File: src/rtl/div_sequencer.sv
// Multi-cycle 32-bit divide/remainder sequencer (DIV, DIVU, REM, REMU) using
// restoring division on operand magnitudes, with early exit for divide-by-zero and signed overflow.
module div_sequencer (
  input  logic        CLK,
  input  logic        RESETN,
  input  logic        START,
  input  logic [4:0]  SELECT,
  input  logic [31:0] DATA1,
  input  logic [31:0] DATA2,
  input  logic        FLUSH,
  output logic        BUSY,
  output logic        STALL,
  output logic        VALID,
  output logic [31:0] RESULT
);

  localparam logic [1:0] IDLE = 2'd0;
  localparam logic [1:0] CALC = 2'd1;
  localparam logic [1:0] DONE = 2'd2;

  logic [1:0]  state_q,  state_d;
  logic [4:0]  cnt_q,    cnt_d;
  logic        first_q,  first_d;
  logic        isRem_q,  isRem_d;
  logic        negQ_q,   negQ_d;
  logic        negR_q,   negR_d;
  logic [31:0] dvd_q,    dvd_d;
  logic [31:0] dvs_q,    dvs_d;
  logic [31:0] rem_q,    rem_d;
  logic [31:0] result_q, result_d;

  logic        isDivOp;
  logic        isSigned;
  logic        opRem;
  logic        accept;
  logic        divZero;
  logic        overflow;
  logic [31:0] absA;
  logic [31:0] absB;
  logic [32:0] remShift;
  logic [32:0] remSub;
  logic        qBit;
  logic [31:0] remNext;
  logic [31:0] quoNext;
  logic [31:0] finalQ;
  logic [31:0] finalR;

  assign isDivOp  = (SELECT[4:2] == 3'b011);
  assign isSigned = ~SELECT[0];
  assign opRem    = SELECT[1];
  assign accept   = (state_q == IDLE) & START & isDivOp & ~FLUSH;
  assign divZero  = (DATA2 == 32'd0);
  assign overflow = isSigned & (DATA1 == 32'h8000_0000) & (DATA2 == 32'hFFFF_FFFF);
  assign absA     = (isSigned & DATA1[31]) ? (~DATA1 + 32'd1) : DATA1;
  assign absB     = (isSigned & DATA2[31]) ? (~DATA2 + 32'd1) : DATA2;

  // One restoring step: the dividend register shifts out its MSB into the
  // 33-bit partial remainder and shifts the new quotient bit in at the bottom.
  assign remShift = {rem_q, dvd_q[31]};
  assign remSub   = remShift - {1'b0, dvs_q};
  assign qBit     = ~remSub[32];
  assign remNext  = qBit ? remSub[31:0] : remShift[31:0];
  assign quoNext  = {dvd_q[30:0], qBit};
  assign finalQ   = negQ_q ? (~quoNext + 32'd1) : quoNext;
  assign finalR   = negR_q ? (~remNext + 32'd1) : remNext;

  always_comb begin
    state_d  = state_q;
    cnt_d    = cnt_q;
    first_d  = first_q;
    isRem_d  = isRem_q;
    negQ_d   = negQ_q;
    negR_d   = negR_q;
    dvd_d    = dvd_q;
    dvs_d    = dvs_q;
    rem_d    = rem_q;
    result_d = result_q;

    case (state_q)
      IDLE: begin
        if (accept) begin
          isRem_d = opRem;
          negQ_d  = isSigned & (DATA1[31] ^ DATA2[31]);
          negR_d  = isSigned & DATA1[31];
          dvd_d   = absA;
          dvs_d   = absB;
          rem_d   = 32'd0;
          if (divZero) begin
            result_d = opRem ? DATA1 : 32'hFFFF_FFFF;
            state_d  = DONE;
          end else if (overflow) begin
            result_d = opRem ? 32'd0 : 32'h8000_0000;
            state_d  = DONE;
          end else begin
            cnt_d   = 5'd31;
            first_d = 1'b1;
            state_d = CALC;
          end
        end
      end
      CALC: begin
        // The first CALC cycle is an alignment bubble so the result lands on edge 33.
        if (first_q) begin
          first_d = 1'b0;
        end else begin
          dvd_d = quoNext;
          rem_d = remNext;
          cnt_d = cnt_q - 5'd1;
          if (cnt_q == 5'd0) begin
            result_d = isRem_q ? finalR : finalQ;
            state_d  = DONE;
          end
        end
      end
      DONE: begin
        state_d = IDLE;
      end
      default: begin
        state_d = IDLE;
      end
    endcase

    if (FLUSH) begin
      state_d  = IDLE;
      result_d = result_q;
    end
  end

  always_ff @(posedge CLK or negedge RESETN) begin
    if (!RESETN) begin
      state_q  <= IDLE;
      cnt_q    <= 5'd0;
      first_q  <= 1'b0;
      isRem_q  <= 1'b0;
      negQ_q   <= 1'b0;
      negR_q   <= 1'b0;
      dvd_q    <= 32'd0;
      dvs_q    <= 32'd0;
      rem_q    <= 32'd0;
      result_q <= 32'd0;
    end else begin
      state_q  <= state_d;
      cnt_q    <= cnt_d;
      first_q  <= first_d;
      isRem_q  <= isRem_d;
      negQ_q   <= negQ_d;
      negR_q   <= negR_d;
      dvd_q    <= dvd_d;
      dvs_q    <= dvs_d;
      rem_q    <= rem_d;
      result_q <= result_d;
    end
  end

  assign BUSY   = (state_q != IDLE);
  assign VALID  = (state_q == DONE);
  assign STALL  = (state_q == CALC) | accept;
  assign RESULT = result_q;

endmodule
File: config.mk
export PLATFORM = ihp-sg13g2
export DESIGN_NAME = div_sequencer
export DESIGN_NICKNAME = d
export VERILOG_FILES = /design/src/rtl/div_sequencer.sv
export SDC_FILE = /design/constraint.sdc
export NUM_CORES = 1
export LEC_CHECK = 0
export ABC_CLOCK_PERIOD_IN_PS = 3500
export BUFFER_PORTS_ARGS = -buffer_cell sg13g2_buf_2
export CAP_MARGIN = 20
export CORE_MARGIN = 25
export CORE_UTILIZATION = 40
export CTS_CLUSTER_DIAMETER = 40
export DETAILED_ROUTE_END_ITERATION = 8
export PLACE_DENSITY_LB_ADDON = 0.3
export RECOVER_POWER = 25
export SYNTH_ARGS = -nofsm -noshare
export SYNTH_HDL_FRONTEND = slang
export SYNTH_SLANG_ARGS = --single-unit
File: constraint.sdc
create_clock -name CLK -period 3.5 [get_ports CLK]
set_clock_uncertainty 0.05 [all_clocks]
set_input_delay 0.7 -clock CLK [delete_from_list [all_inputs] [get_ports CLK]]
set_output_delay 0.7 -clock CLK [all_outputs]
set_load 0.02 [all_outputs]
==> impl_table.tex, run 1 <==
\begin{tabular}{lr}
\hline
Metric & Value \\
\hline
\multicolumn{2}{l}{\textbf{Timing}} \\
\quad Post-route fraction of the period consumed by the critical path & 94.01\% \\
\quad Hold violation count in the final report & 0 \\
\quad Least setup slack across all paths after layout & 0.2095 ns \\
\quad Actual slew at the worst max-slew pin & 0.4513 ns \\
\quad Unrepaired setup endpoints after global routing & false \\
\quad Post-layout min period & 3.290 ns \\
\quad Timing-limited maximum frequency & 303.9 MHz \\
\quad Worst Hold Slack & 0.2360 ns \\
\quad Max-slew violation count & 0 \\
\quad Pins over their fanout limit & 1 \\
\quad Count of endpoints failing setup in the final report & 0 \\
\quad Tightest slew margin relative to the limit & 82.00\% \\
\multicolumn{2}{l}{\textbf{Clocking}} \\
\quad Number of buffers on the longest clock path & 3 \\
\quad Clock tree root buffer cell & buf\_8 \\
\quad Clock transition at path regs & roughly 0.03 ns \\
\quad Number of buffers created by CTS & 49 \\
\quad Latest clock arrival within the worst-skew pair & roughly 0.38 ns \\
\quad CTS tree & built \\
\quad H-tree depth & 5 \\
\quad Clock Sink Count & 139 \\
\multicolumn{2}{l}{\textbf{Min path}} \\
\quad Worst min path class & reg -> reg \\
\quad Startpoint of the lowest-slack hold path & RESULT[3] \\
\multicolumn{2}{l}{\textbf{Status}} \\
\quad Violated checks & max-fanout violations \\
\quad Status & complete, but fails checks \\
\multicolumn{2}{l}{\textbf{Pwr}} \\
\quad Cell leakage power & 2.181 uW \\
\quad Switching Power & 4017 uW \\
\quad Pwr dens & around 390 nW/um2 \\
\quad Peak supply drop & 0.009014 V \\
\quad Final Power & 9998 uW \\
\quad Part of the power in the clock network & 20.0\% \\
\quad Internal portion of total power & roughly 6000 uW \\
\quad Sw frac & 40.18\% \\
\quad Part of the power in combinational logic & 49.2\% \\
\quad Power share of the sequential group & 30.8\% \\
\multicolumn{2}{l}{\textbf{Setup path}} \\
\quad Largest fanout on the critical path & 8 \\
\quad Required time at the endpoint of the critical path & between 3 and 4 ns \\
\quad Signal arrival time at the worst endpoint & 3.48 ns \\
\quad Category of the most critical setup path & in -> reg \\
\quad Reg2reg start & dvs\_q[0] \\
\quad Kind of end point of the critical path & flip-flop \\
\quad Crit path launch & DATA1[1] \\
\quad Worst setup SP type & primary input \\
\multicolumn{2}{l}{\textbf{Routing}} \\
\quad First-iteration detailed-routing DRC count & 995 \\
\quad Length of the first detailed-routing pass in iterations & 5 \\
\quad Routed length on Metal4 & 3604 um \\
\quad Total length of routed Metal3 wires & around 26000 um \\
\quad DRC Markers & 0 \\
\quad Routed length per instance & 29.23 um \\
\quad Final routed wirelength across all metal layers & $\sim$60000 um \\
\quad Routed via count & 13800 \\
\quad Wire length on Metal2 & about 30000 um \\
\quad Vias per inst & 6.746 \\
\quad Post-DRT Antenna Nets & 0 \\
\multicolumn{2}{l}{\textbf{Global routing}} \\
\quad Initial antenna violation count & 0 \\
\quad First-pass GRT wire length & roughly 91000 um \\
\quad Vias in the first global route & 13250 \\
\quad Maximum number of pins on one net before global-route repair & 17 \\
\quad Tot GR Track Use & 8.958\% \\
\quad Aggregate global routing overflow & 0 \\
\multicolumn{2}{l}{\textbf{Floorplan}} \\
\quad Starting Density & 40.62\% \\
\quad Cell row count & 64 \\
\quad Die height & between 200 and 300 um \\
\quad IO Count & 108 \\
\quad Well Taps & 0 \\
\quad Horizontal die dimension & slightly below 300 um \\
\quad Total Die Area & roughly 87000 um2 \\
\quad Placeable core region & 58990 um2 \\
\multicolumn{2}{l}{\textbf{Run}} \\
\quad Max-capacitance violation count & 0 \\
\multicolumn{2}{l}{\textbf{Finish}} \\
\quad Layout area overhead & 7.959\% \\
\quad Fill count & $\sim$3700 \\
\quad Footprint of the flip-flops and latches & just under 7000 um2 \\
\quad Final nets & 2109 \\
\quad Utilization of the core after routing & 43.85\% \\
\quad Ant. Diodes & 0 \\
\quad Area of combinational cells with multiple inputs & 14460 um2 \\
\quad Fraction of layout instances using a drive strength above 1 & 9.291\% \\
\multicolumn{2}{l}{\textbf{Place}} \\
\quad Final weighted congestion in routability-driven placement & 0.5270 \\
\quad Pre-CTS worst setup slack & -0.09240 ns \\
\quad Detail Placement HPWL & 48620 um \\
\quad Count of buffers from port buffering & 107 \\
\multicolumn{2}{l}{\textbf{Synthesis}} \\
\quad Most frequently used cell type in the post-synthesis netlist & o21ai\_1 \\
\quad Post-synthesis instance total & between 1500 and 2000 \\
\quad Cell type contributing the most total cell area after synthesis & dfrbpq\_1 \\
\quad Yosys cell types & 33 \\
\quad Count of state elements after synthesis & about 140 \\
\quad Yosys warns & 1 \\
\quad Synthesized area per cell & 12.40 um2 \\
\quad Top post-synthesis cells by area & dfrbpq\_1 (28\%), o21ai\_1 (9.1\%), xnor2\_1 (6.8\%) \\
\quad Post-synthesis instance area & 23960 um2 \\
\quad Share of the synthesized area in the top cell type & around 28\% \\
\quad Primary flip-flop cell chosen by synthesis mapping & dfrbpq\_1 \\
\quad Part of the Yosys area used for sequential elements & 28.42\% \\
\quad Ranking of synthesized cells by instance count & o21ai\_1 (240), nand2\_1 (199), buf\_1 (190), nor2\_1 (152), a21oi\_1 (141) \\
\quad Syn\_nets & 2006 \\
\hline
\end{tabular}
power by group through the flow:
stage                     logic, uW  registers (uW)  clock network [uW]
final                          4920            3080                2000
after floorplan                3950            2780                   0
after detailed placement       4790            3100                   0
after CTS                      4830            3080                2010
after global placement         4730            3090                   0
after global routing           5410            3140                2090
worst max-delay path, cell delays in order:
cell,delay (ns)
buf_2,0.09
nor4_2,0.20
nand4_1,0.23
nor4_2,0.19
nand3_1,0.14
nor2_1,0.13
nand3b_1,0.24
nor4_2,0.21
nand3b_1,0.17
nor3_1,0.23
a21oi_1,0.19
o21ai_1,0.13
nand2b_1,0.19
buf_4,0.16
buf_2,0.12
a21oi_1,0.09
a21oi_1,0.07
sequential cells by signal, summed over array words and instances (netlist names):
register	count
negQ_q	1
isRem_q	1
rem_q	32
dvd_q	32
negR_q	1
first_q	1
state_q	2
RESULT	32
dvs_q	32
cnt_q	5
kinds of logic after synthesis:
logic type,share of synthesized area (%)
xor gates and xnor gates,10.90
buffers and inverters,11.40
DFF,28.42
AOI/OAI and AO/OA,19.19
muxes,1.212
and+or+nand+nor,28.87
layout by cell type (no fill, tap or decap), drive strengths merged, types with 26 or more instances in the layout:
cell type | synthesis | routed
a21o | 40 | 40
a21oi | 143 | 143
a221oi | 26 | 26
buf | 274 | 375
dfrbpq | 139 | 139
inv | 80 | 91
nand2 | 199 | 199
nand2b | 49 | 49
nand3 | 86 | 86
nand4 | 42 | 42
nor2 | 152 | 152
nor2b | 39 | 39
nor3 | 53 | 53
nor4 | 45 | 45
o21ai | 240 | 240
xnor2 | 113 | 113
xor2 | 67 | 67
metal layers:
layer   global-route usage (%)  share of wire [%]  vias to the layer above
Metal4                  0.2941                6.0                        4
Metal3                   14.05                 44                      551
Metal2                   22.37                 50                     6435
Metal1                       -                  -                     6805
Metal5                       0              0.092                        -
metrics by stage:
step / cells / area (um2) / setup TNS, ns
CTS: 2036 / 25760 / 0
global route: 2045 / 25870 / 0
global placement: 1976 / 24200 / 0
finish: 2045 / 25870 / 0
floorplan: 1933 / 23960 / 0
detailed placement: 1976 / 24200 / -0.6833
repair_timing:
item | 4_1_cts | 5_1_grt
resized for setup | 0 | 8
setup endpoints to repair | 0 | 18
setup buffers | 0 | 9
hold buffers | 0 | 0
worst paths after layout:
| path | cells after the start | slack, ns | endpoint |
|---|---|---|---|
| max | 17 | 0.21 | RESULT[14] |
| min | 2 | 0.24 | RESULT[3] |
| max reg2reg | 20 | 0.23 | RESULT[31] |
| min reg2reg | 2 | 0.24 | RESULT[3] |
| max in group asynchronous | 5 | 1.86 | dvs_q[10] |
| min in group asynchronous | 2 | 0.81 | rem_q[20] |
area by class of cell:
cell class / count / share of cell area, %
multi-input combinational: 1440 / 55.89
clock buffer: 49 / 5.815
clock inverter: 11 / 0.2315
inverter: 80 / 1.683
sequential: 139 / 26.32
timing repair buffer: 326 / 10.06
(Power assumes the default switching activity.)
==> run 2, diff against run 1 <==
==> constraint.sdc (replaced) <==
create_clock -name CLK -period 3.5 [get_ports CLK]
set_clock_uncertainty 0.05 [all_clocks]
set_input_delay 0 -clock CLK [delete_from_list [all_inputs] [get_ports CLK]]
set_output_delay 0 -clock CLK [all_outputs]
set_load 0.02 [all_outputs]
==> run 2 against run 1 <==
  * The flow still finishes with violations (max-fanout violations)
  * Total power is 0.60% higher
  * Sequential power hardly changed
  * Global-route usage is 0.20 points higher
  * Worst hold slack worse by 0.18 ns
  * Sequential cell count stayed put
  * Count of clock-buffer cells in the layout stayed put
  * Setup slack worse by 0.023 ns
  * Critical endpoint is now RESULT[13]
  * Largest power group unchanged
  * Highest routed layer unchanged
==> impl_table.tex, run 2 (synthesized netlist as in run 1, its figures left out) <==
\begin{tabular}{lr}
\hline
Metric & Value \\
\hline
\multicolumn{2}{l}{\textbf{Timing}} \\
\quad Timing-limited maximum frequency & 301.8 MHz (-0.69\%) \\
\quad Post-route fraction of the period consumed by the critical path & 94.67\% (+0.65 points) \\
\quad Count of endpoints failing setup in the final report & 0 (unchanged) \\
\quad Hold violation count in the final report & 0 (unchanged) \\
\quad Actual slew at the worst max-slew pin & 0.5321 ns (+0.08073 ns) \\
\quad Post-layout min period & 3.313 ns (+0.02290 ns) \\
\quad Tightest slew margin relative to the limit & 78.78\% (-3.2 points) \\
\quad Max-slew violation count & 0 (unchanged) \\
\quad Least setup slack across all paths after layout & 0.1866 ns (-0.02290 ns) \\
\quad Pins over their fanout limit & 1 (unchanged) \\
\multicolumn{2}{l}{\textbf{Finish}} \\
\quad Layout area overhead & 12.99\% \\
\quad Commonest non-fill, non-tap cells in the layout & o21ai\_1 (240), nand2\_1 (198), buf\_1 (190) \\
\quad Final design area excluding fillers & 27070 um2 (+4.7\%) \\
\quad Final nets & 2172 (+3.0\%) \\
\quad Most common cell after layout, fill and taps aside & o21ai\_1 \\
\quad Fraction of layout instances using a drive strength above 1 & 8.824\% (-0.47 points) \\
\quad Utilization of the core after routing & 45.89\% (+2.0 points) \\
\quad Final cell count without fillers & 2108 (+3.1\%) \\
\quad Ant. Diodes & 0 (unchanged) \\
\multicolumn{2}{l}{\textbf{Status}} \\
\quad Violated checks & max-fanout violations \\
\quad Status & complete, but fails checks \\
\multicolumn{2}{l}{\textbf{Global routing}} \\
\quad Vias in the first global route & 13500 (+1.9\%) \\
\quad Aggregate global routing overflow & 0 (unchanged) \\
\quad Tot GR Track Use & 9.157\% (+0.20 points) \\
\quad Initial antenna violation count & 0 (unchanged) \\
\quad Maximum number of pins on one net before global-route repair & 17 (unchanged) \\
\quad First-pass GRT wire length & 92840 um (+2.1\%) \\
\multicolumn{2}{l}{\textbf{Floorplan}} \\
\quad Die height & 294.8 um (unchanged) \\
\quad Horizontal die dimension & 294.8 um (unchanged) \\
\quad Total Die Area & 86880 um2 (unchanged) \\
\quad Placeable core region & 58990 um2 (unchanged) \\
\quad Well Taps & 0 (unchanged) \\
\quad Starting Density & 40.62\% (unchanged) \\
\quad IO Count & 108 (unchanged) \\
\quad Cell row count & 64 (unchanged) \\
\multicolumn{2}{l}{\textbf{Setup path}} \\
\quad Worst setup SP type & primary input \\
\quad Category of the most critical setup path & in -> reg \\
\quad Signal arrival time at the worst endpoint & 3.51 ns (+0.03 ns) \\
\quad Worst path slowest cell & dlygate4sd3\_1 \\
\quad Critical path cell sequence & dlygate4sd3\_1, buf\_2, nor4\_2, nand4\_1, nor4\_2, nand3\_1, nor2\_1, nand3b\_1, nor4\_2, nand3b\_1, nor3\_2, a21oi\_1, o21ai\_1, nand2b\_1, buf\_4, buf\_1, buf\_1, nand2\_1, o21ai\_1 \\
\quad Cell depth of the worst flop-to-flop path & 18 (-10\%) \\
\quad CP dominant cell by count & nor4\_2 \\
\quad Largest fanout on the critical path & 8 (unchanged) \\
\quad CP peak stage delay & 0.36 ns (+0.12 ns) \\
\quad Required time at the endpoint of the critical path & 3.70 ns (about the same) \\
\quad Kind of end point of the critical path & flip-flop \\
\multicolumn{2}{l}{\textbf{Min path}} \\
\quad Worst min path class & in -> reg \\
\quad Min-Delay Path Depth & 4 (+2) \\
\multicolumn{2}{l}{\textbf{Routing}} \\
\quad Routed length on Metal4 & 3645 um (+1.1\%) \\
\quad Post-DRT Antenna Nets & 0 (unchanged) \\
\quad Wire length on Metal2 & 31470 um (+4.6\%) \\
\quad DRC Markers & 0 (unchanged) \\
\quad Routed length per instance & 29.23 um (about the same) \\
\quad Length of the first detailed-routing pass in iterations & 4 (-1) \\
\quad First-iteration detailed-routing DRC count & 1048 (+5.3\%) \\
\quad Final routed wirelength across all metal layers & 61620 um (+3.1\%) \\
\quad Routed via count & 14060 (+1.9\%) \\
\quad Total length of routed Metal3 wires & 26490 um (+1.8\%) \\
\quad Vias per inst & 6.671 (-1.1\%) \\
\multicolumn{2}{l}{\textbf{Pwr}} \\
\quad Peak supply drop & 0.02322 V (+160\%) \\
\quad Switching Power & 4039 uW (+0.55\%) \\
\quad Final Power & 10060 uW (+0.60\%) \\
\quad Sw frac & 40.16\% (about the same) \\
\quad Pwr dens & 371.5 nW/um2 (-3.9\%) \\
\quad Part of the power in combinational logic & 49.5\% (+0.3 points) \\
\quad Internal portion of total power & 6017 uW (+0.64\%) \\
\quad Part of the power in the clock network & 19.9\% (about the same) \\
\quad Power share of the sequential group & 30.5\% (-0.3 points) \\
\quad Cell leakage power & 2.135 uW (-2.1\%) \\
\multicolumn{2}{l}{\textbf{Place}} \\
\quad Count of buffers from port buffering & 107 (unchanged) \\
\quad Placed Cells incl. Taps & 1946 (-1.5\%) \\
\quad Pre-CTS worst setup slack & -0.01348 ns (+0.07892 ns) \\
\quad Cell area reported after detailed placement & 23970 um2 (-0.96\%) \\
\quad Final weighted congestion in routability-driven placement & 0.5347 (+1.5\%) \\
\quad Detail Placement HPWL & 49310 um (+1.4\%) \\
\multicolumn{2}{l}{\textbf{Clocking}} \\
\quad Number of buffers created by CTS & 49 (unchanged) \\
\quad Number of buffers on the longest clock path & 3 (unchanged) \\
\quad Clock transition at path regs & 0.02 ns (about the same) \\
\quad H-tree depth & 5 (unchanged) \\
\quad Latest clock arrival within the worst-skew pair & 0.38 ns (about the same) \\
\quad Clock Sink Count & 139 (unchanged) \\
\quad CTS tree & built \\
\quad Clock tree root buffer cell & buf\_8 \\
\multicolumn{2}{l}{\textbf{Run}} \\
\quad Max-capacitance violation count & 0 (unchanged) \\
\hline
\end{tabular}
-- run 2: worst paths after layout --
kind / end / from / slack [ns]
worst max-delay path: RESULT[13] / DATA1[0] / 0.19
worst min-delay path: negQ_q / SELECT[0] / 0.06
worst max register to register: RESULT[30] / dvd_q[31] / 0.27
worst min register to register: RESULT[3] / RESULT[3] / 0.24
max in group asynchronous: dvd_q[6] / RESETN / 2.53
min in group asynchronous: dvd_q[31] / RESETN / 0.09
-- run 2: what timing repair did --
| item | 4_1_cts | 5_1_grt |
|---|---|---|
| pin swaps | 0 | 9 |
| endpoints found under the hold margin | 101 | 0 |
| setup buffers | 0 | 19 |
| endpoints found under the setup margin | 2 | 29 |
| hold buffers | 83 | 0 |
| gates resized for setup | 1 | 7 |
-- run 2: per-layer routing --
metal / GRT usage [%] / up-vias / share of wire, %
Metal1: - / 6937 / -
Metal5: 0 / - / 0.016
Metal2: 22.94 / 6594 / 51
Metal4: 0.5832 / 2 / 5.9
Metal3: 14.08 / 530 / 43
-- run 2: stage by stage --
stage	hold slack [ns]	setup TNS [ns]
2_1_floorplan	0.04701	0
3_3_place_gp	0.1905	0
3_5_place_dp	0.1939	-0.01348
4_1_cts	0.02902	0
5_1_grt	0.04544	-0.04085
6_report	0.05801	0
-- run 2: critical path: cells and delay by family --
family | cells | cell delay [ns]
buffers and inverters | 5 | 0.99
and+or+nand+nor | 11 | 2.16
AOI/OAI and AO/OA | 3 | 0.36
-- run 2: final cells by class --
cell class / instances / area [um2]
inverters: 80 / 435.5
repair buffers: 389 / 3803
flip-flops and latches: 139 / 6811
multi-input cells: 1440 / 14460
fillers: 3683 / 31920
clock inverters: 11 / 59.88
clock buffers: 49 / 1504
-- run 2: power by group through the flow --
stage	clock network, uW	logic [uW]	registers [uW]
after floorplan	0	3950	2780
after global placement	0	4660	3080
after detailed placement	0	4710	3090
after CTS	2000	4810	3070
after global routing	2080	5470	3120
final	2010	4980	3070
==> run 3, diff against run 2 <==
--- a/config.mk
+++ b/config.mk
@@ -12,6 +12,7 @@
 export CORE_UTILIZATION = 40
 export CTS_CLUSTER_DIAMETER = 40
 export DETAILED_ROUTE_END_ITERATION = 8
+export MAX_ROUTING_LAYER = Metal4
 export PLACE_DENSITY_LB_ADDON = 0.3
 export RECOVER_POWER = 25
 export SYNTH_ARGS = -nofsm -noshare
==> run 3 against run 2 <==
  * The flow still finishes with violations (max-fanout violations)
  * Utilization about the same
  * Count of clock-buffer cells in the layout unchanged
  * Setup slack better by 0.038 ns
  * Combinational power about the same
  * Clock power about the same
  * Design area about the same
  * Critical endpoint unchanged
  * Highest routed layer is now Metal4
==> impl_table.tex, run 3 (synthesized netlist as in run 1, its figures left out) <==
\begin{tabular}{lr}
\hline
Metric & Value \\
\hline
\multicolumn{2}{l}{\textbf{Routing}} \\
\quad Routed length per instance & 29.28 um (+0.16\%) \\
\quad Vias per inst & 6.659 (-0.18\%) \\
\quad Final routed wirelength across all metal layers & 61750 um (+0.21\%) \\
\quad Post-DRT Antenna Nets & 0 (unchanged) \\
\quad Routed via count & 14040 (-0.14\%) \\
\quad Length of the first detailed-routing pass in iterations & 5 (+1) \\
\quad First-iteration detailed-routing DRC count & 980 (-6.5\%) \\
\quad DRC Markers & 0 (unchanged) \\
\multicolumn{2}{l}{\textbf{Clocking}} \\
\quad Clock transition at path regs & 0.03 ns (about the same) \\
\quad Clock tree root buffer cell & buf\_8 \\
\quad Clock Sink Count & 139 (unchanged) \\
\quad H-tree depth & 5 (unchanged) \\
\quad Number of buffers on the longest clock path & 3 (unchanged) \\
\quad Latest clock arrival within the worst-skew pair & 0.38 ns (about the same) \\
\quad CTS tree & built \\
\quad Number of buffers created by CTS & 49 (unchanged) \\
\multicolumn{2}{l}{\textbf{Global routing}} \\
\quad Aggregate global routing overflow & 0 (unchanged) \\
\quad Tot GR Track Use & 12.67\% (+3.5 points) \\
\quad Global routing Metal2 resource utilization & 22.90\% (-0.040 points) \\
\quad Vias in the first global route & 13600 (+0.69\%) \\
\quad Routing layer with the top usage in global route & Metal2 \\
\quad First-pass GRT wire length & 93170 um (+0.36\%) \\
\quad Initial antenna violation count & 0 (unchanged) \\
\quad Maximum number of pins on one net before global-route repair & 17 (unchanged) \\
\quad Metal3 track utilization from global routing & 14.09\% (about the same) \\
\quad GRT Metal4 Usage & 0.6480\% (+0.065 points) \\
\multicolumn{2}{l}{\textbf{Setup path}} \\
\quad Destination of the worst register-to-register timing path & RESULT[24] \\
\quad Crit path launch & DATA2[0] \\
\quad Reg2reg start & dvd\_q[31] \\
\quad Worst path slowest cell & dlygate4sd3\_1 \\
\quad Cell depth of the worst flop-to-flop path & 20 (+2) \\
\quad CP peak stage delay & 0.36 ns (about the same) \\
\quad Crit path capture & RESULT[13] \\
\quad Signal arrival time at the worst endpoint & 3.48 ns (-0.03 ns) \\
\quad Worst-case register-to-register setup slack & 0.27 ns (about the same) \\
\quad Worst setup SP type & primary input \\
\quad Required time at the endpoint of the critical path & 3.70 ns (about the same) \\
\quad Critical path cell sequence & dlygate4sd3\_1, buf\_2, nor4\_1, and4\_1, nand4\_1, nor4\_1, nand3b\_1, or4\_1, nor2\_1, and2\_1, and2\_1, a21oi\_1, o21ai\_1, nand2b\_2, buf\_4, buf\_1, buf\_1, nand2\_1, o21ai\_1 \\
\quad Largest fanout on the critical path & 8 (unchanged) \\
\quad Kind of end point of the critical path & flip-flop \\
\quad Category of the most critical setup path & in -> reg \\
\multicolumn{2}{l}{\textbf{Finish}} \\
\quad Ant. Diodes & 0 (unchanged) \\
\quad Final nets & 2173 (+0.046\%) \\
\quad Layout area overhead & 13.05\% (about the same) \\
\quad Commonest non-fill, non-tap cells in the layout & o21ai\_1 (240), nand2\_1 (198), buf\_1 (190) \\
\quad Most common cell after layout, fill and taps aside & o21ai\_1 \\
\quad Fraction of layout instances using a drive strength above 1 & 8.914\% (+0.091 points) \\
\quad Utilization of the core after routing & 45.92\% (about the same) \\
\multicolumn{2}{l}{\textbf{Timing}} \\
\quad Timing-limited maximum frequency & 305.3 MHz (+1.2\%) \\
\quad Tightest slew margin relative to the limit & 78.85\% (about the same) \\
\quad Actual slew at the worst max-slew pin & 0.5304 ns (-0.001646 ns) \\
\quad Count of endpoints failing setup in the final report & 0 (unchanged) \\
\quad Max-slew violation count & 0 (unchanged) \\
\quad Unrepaired setup endpoints after global routing & false \\
\quad Least setup slack across all paths after layout & 0.2247 ns (+0.03807 ns) \\
\quad Post-layout min period & 3.275 ns (-0.03807 ns) \\
\quad Hold violation count in the final report & 0 (unchanged) \\
\quad Pins over their fanout limit & 1 (unchanged) \\
\quad Post-route fraction of the period consumed by the critical path & 93.58\% (-1.1 points) \\
\multicolumn{2}{l}{\textbf{Min path}} \\
\quad Startpoint of the lowest-slack hold path & SELECT[2] \\
\quad Worst min path class & in -> reg \\
\multicolumn{2}{l}{\textbf{Floorplan}} \\
\quad Horizontal die dimension & 294.8 um (unchanged) \\
\quad Cell row count & 64 (unchanged) \\
\quad Total Die Area & 86880 um2 (unchanged) \\
\quad Die height & 294.8 um (unchanged) \\
\quad IO Count & 108 (unchanged) \\
\quad Well Taps & 0 (unchanged) \\
\quad Starting Density & 40.62\% (unchanged) \\
\quad Placeable core region & 58990 um2 (unchanged) \\
\multicolumn{2}{l}{\textbf{Place}} \\
\quad Detail Placement HPWL & 49310 um (unchanged) \\
\quad Count of buffers from port buffering & 107 (unchanged) \\
\quad Pre-CTS worst setup slack & -0.01348 ns (unchanged) \\
\quad Final weighted congestion in routability-driven placement & 0.6638 (+24\%) \\
\multicolumn{2}{l}{\textbf{Status}} \\
\quad Violated checks & max-fanout violations \\
\quad Status & complete, but fails checks \\
\multicolumn{2}{l}{\textbf{Run}} \\
\quad Max-capacitance violation count & 0 (unchanged) \\
\multicolumn{2}{l}{\textbf{Pwr}} \\
\quad Peak supply drop & 0.02332 V (+0.46\%) \\
\quad Final Power & 10040 uW (-0.14\%) \\
\quad Pwr dens & 370.8 nW/um2 (-0.19\%) \\
\quad Cell leakage power & 2.134 uW (about the same) \\
\hline
\end{tabular}
-- run 3: metal layers --
| metal | share of wire (%) | wire, um |
|---|---|---|
| Metal4 | 6.1 | 3771 |
| Metal3 | 43 | 26540 |
| Metal5 | 0 | 0 |
| Metal2 | 51 | 31440 |
-- run 3: worst max-delay path: cells and delay by family --
family	cells	cell delay [ns]
buffers and inverters	5	0.93
AOI/OAI and AO/OA	3	0.34
and+or+nand+nor	11	2.20
-- run 3: timing repair --
item,in CTS,in global routing
hold buffers,83,0
endpoints found under the hold margin,101,0
pin swaps,0,10
setup buffers,0,20
gates resized for setup,1,9
setup endpoints to repair,2,29
-- run 3: per-stage QoR --
stage	std cells	hold WS [ns]	TNS, ns	area (um2)
floorplan	1933	0.04701	0	23960
global placement	1946	0.1905	0	23970
detailed placement	1946	0.1939	-0.01348	23970
CTS	2089	0.02902	0	26890
global route	2109	0.04544	0	27090
finish	2109	0.05720	0	27090
-- run 3: area by class of cell --
class	count	area [um2]
Clock buffer	49	1504
Fill cell	3681	31900
Inverter	80	435.5
Clock inverter	11	59.88
Sequential cell	139	6811
Multi-Input combinational cell	1440	14460
Timing Repair Buffer	390	3812
-- run 3: power by group --
| part | internal, uW | switching, uW |
|---|---|---|
| Clock | 1360 | 635 |
| Combinational | 1970 | 3010 |
| Sequential | 2690 | 380 |
-- run 3: how the worst min path moves through the flow --
stage,cells after the start,end,slack [ns]
6_report,5,state_q[1],0.06
3_3_place_gp,3,state_q[0],0.19
4_1_cts,2,dvd_q[31],0.03
3_5_place_dp,2,dvs_q[0],0.19
5_1_grt,4,negQ_q,0.05
2_1_floorplan,0,RESULT[0],0.05
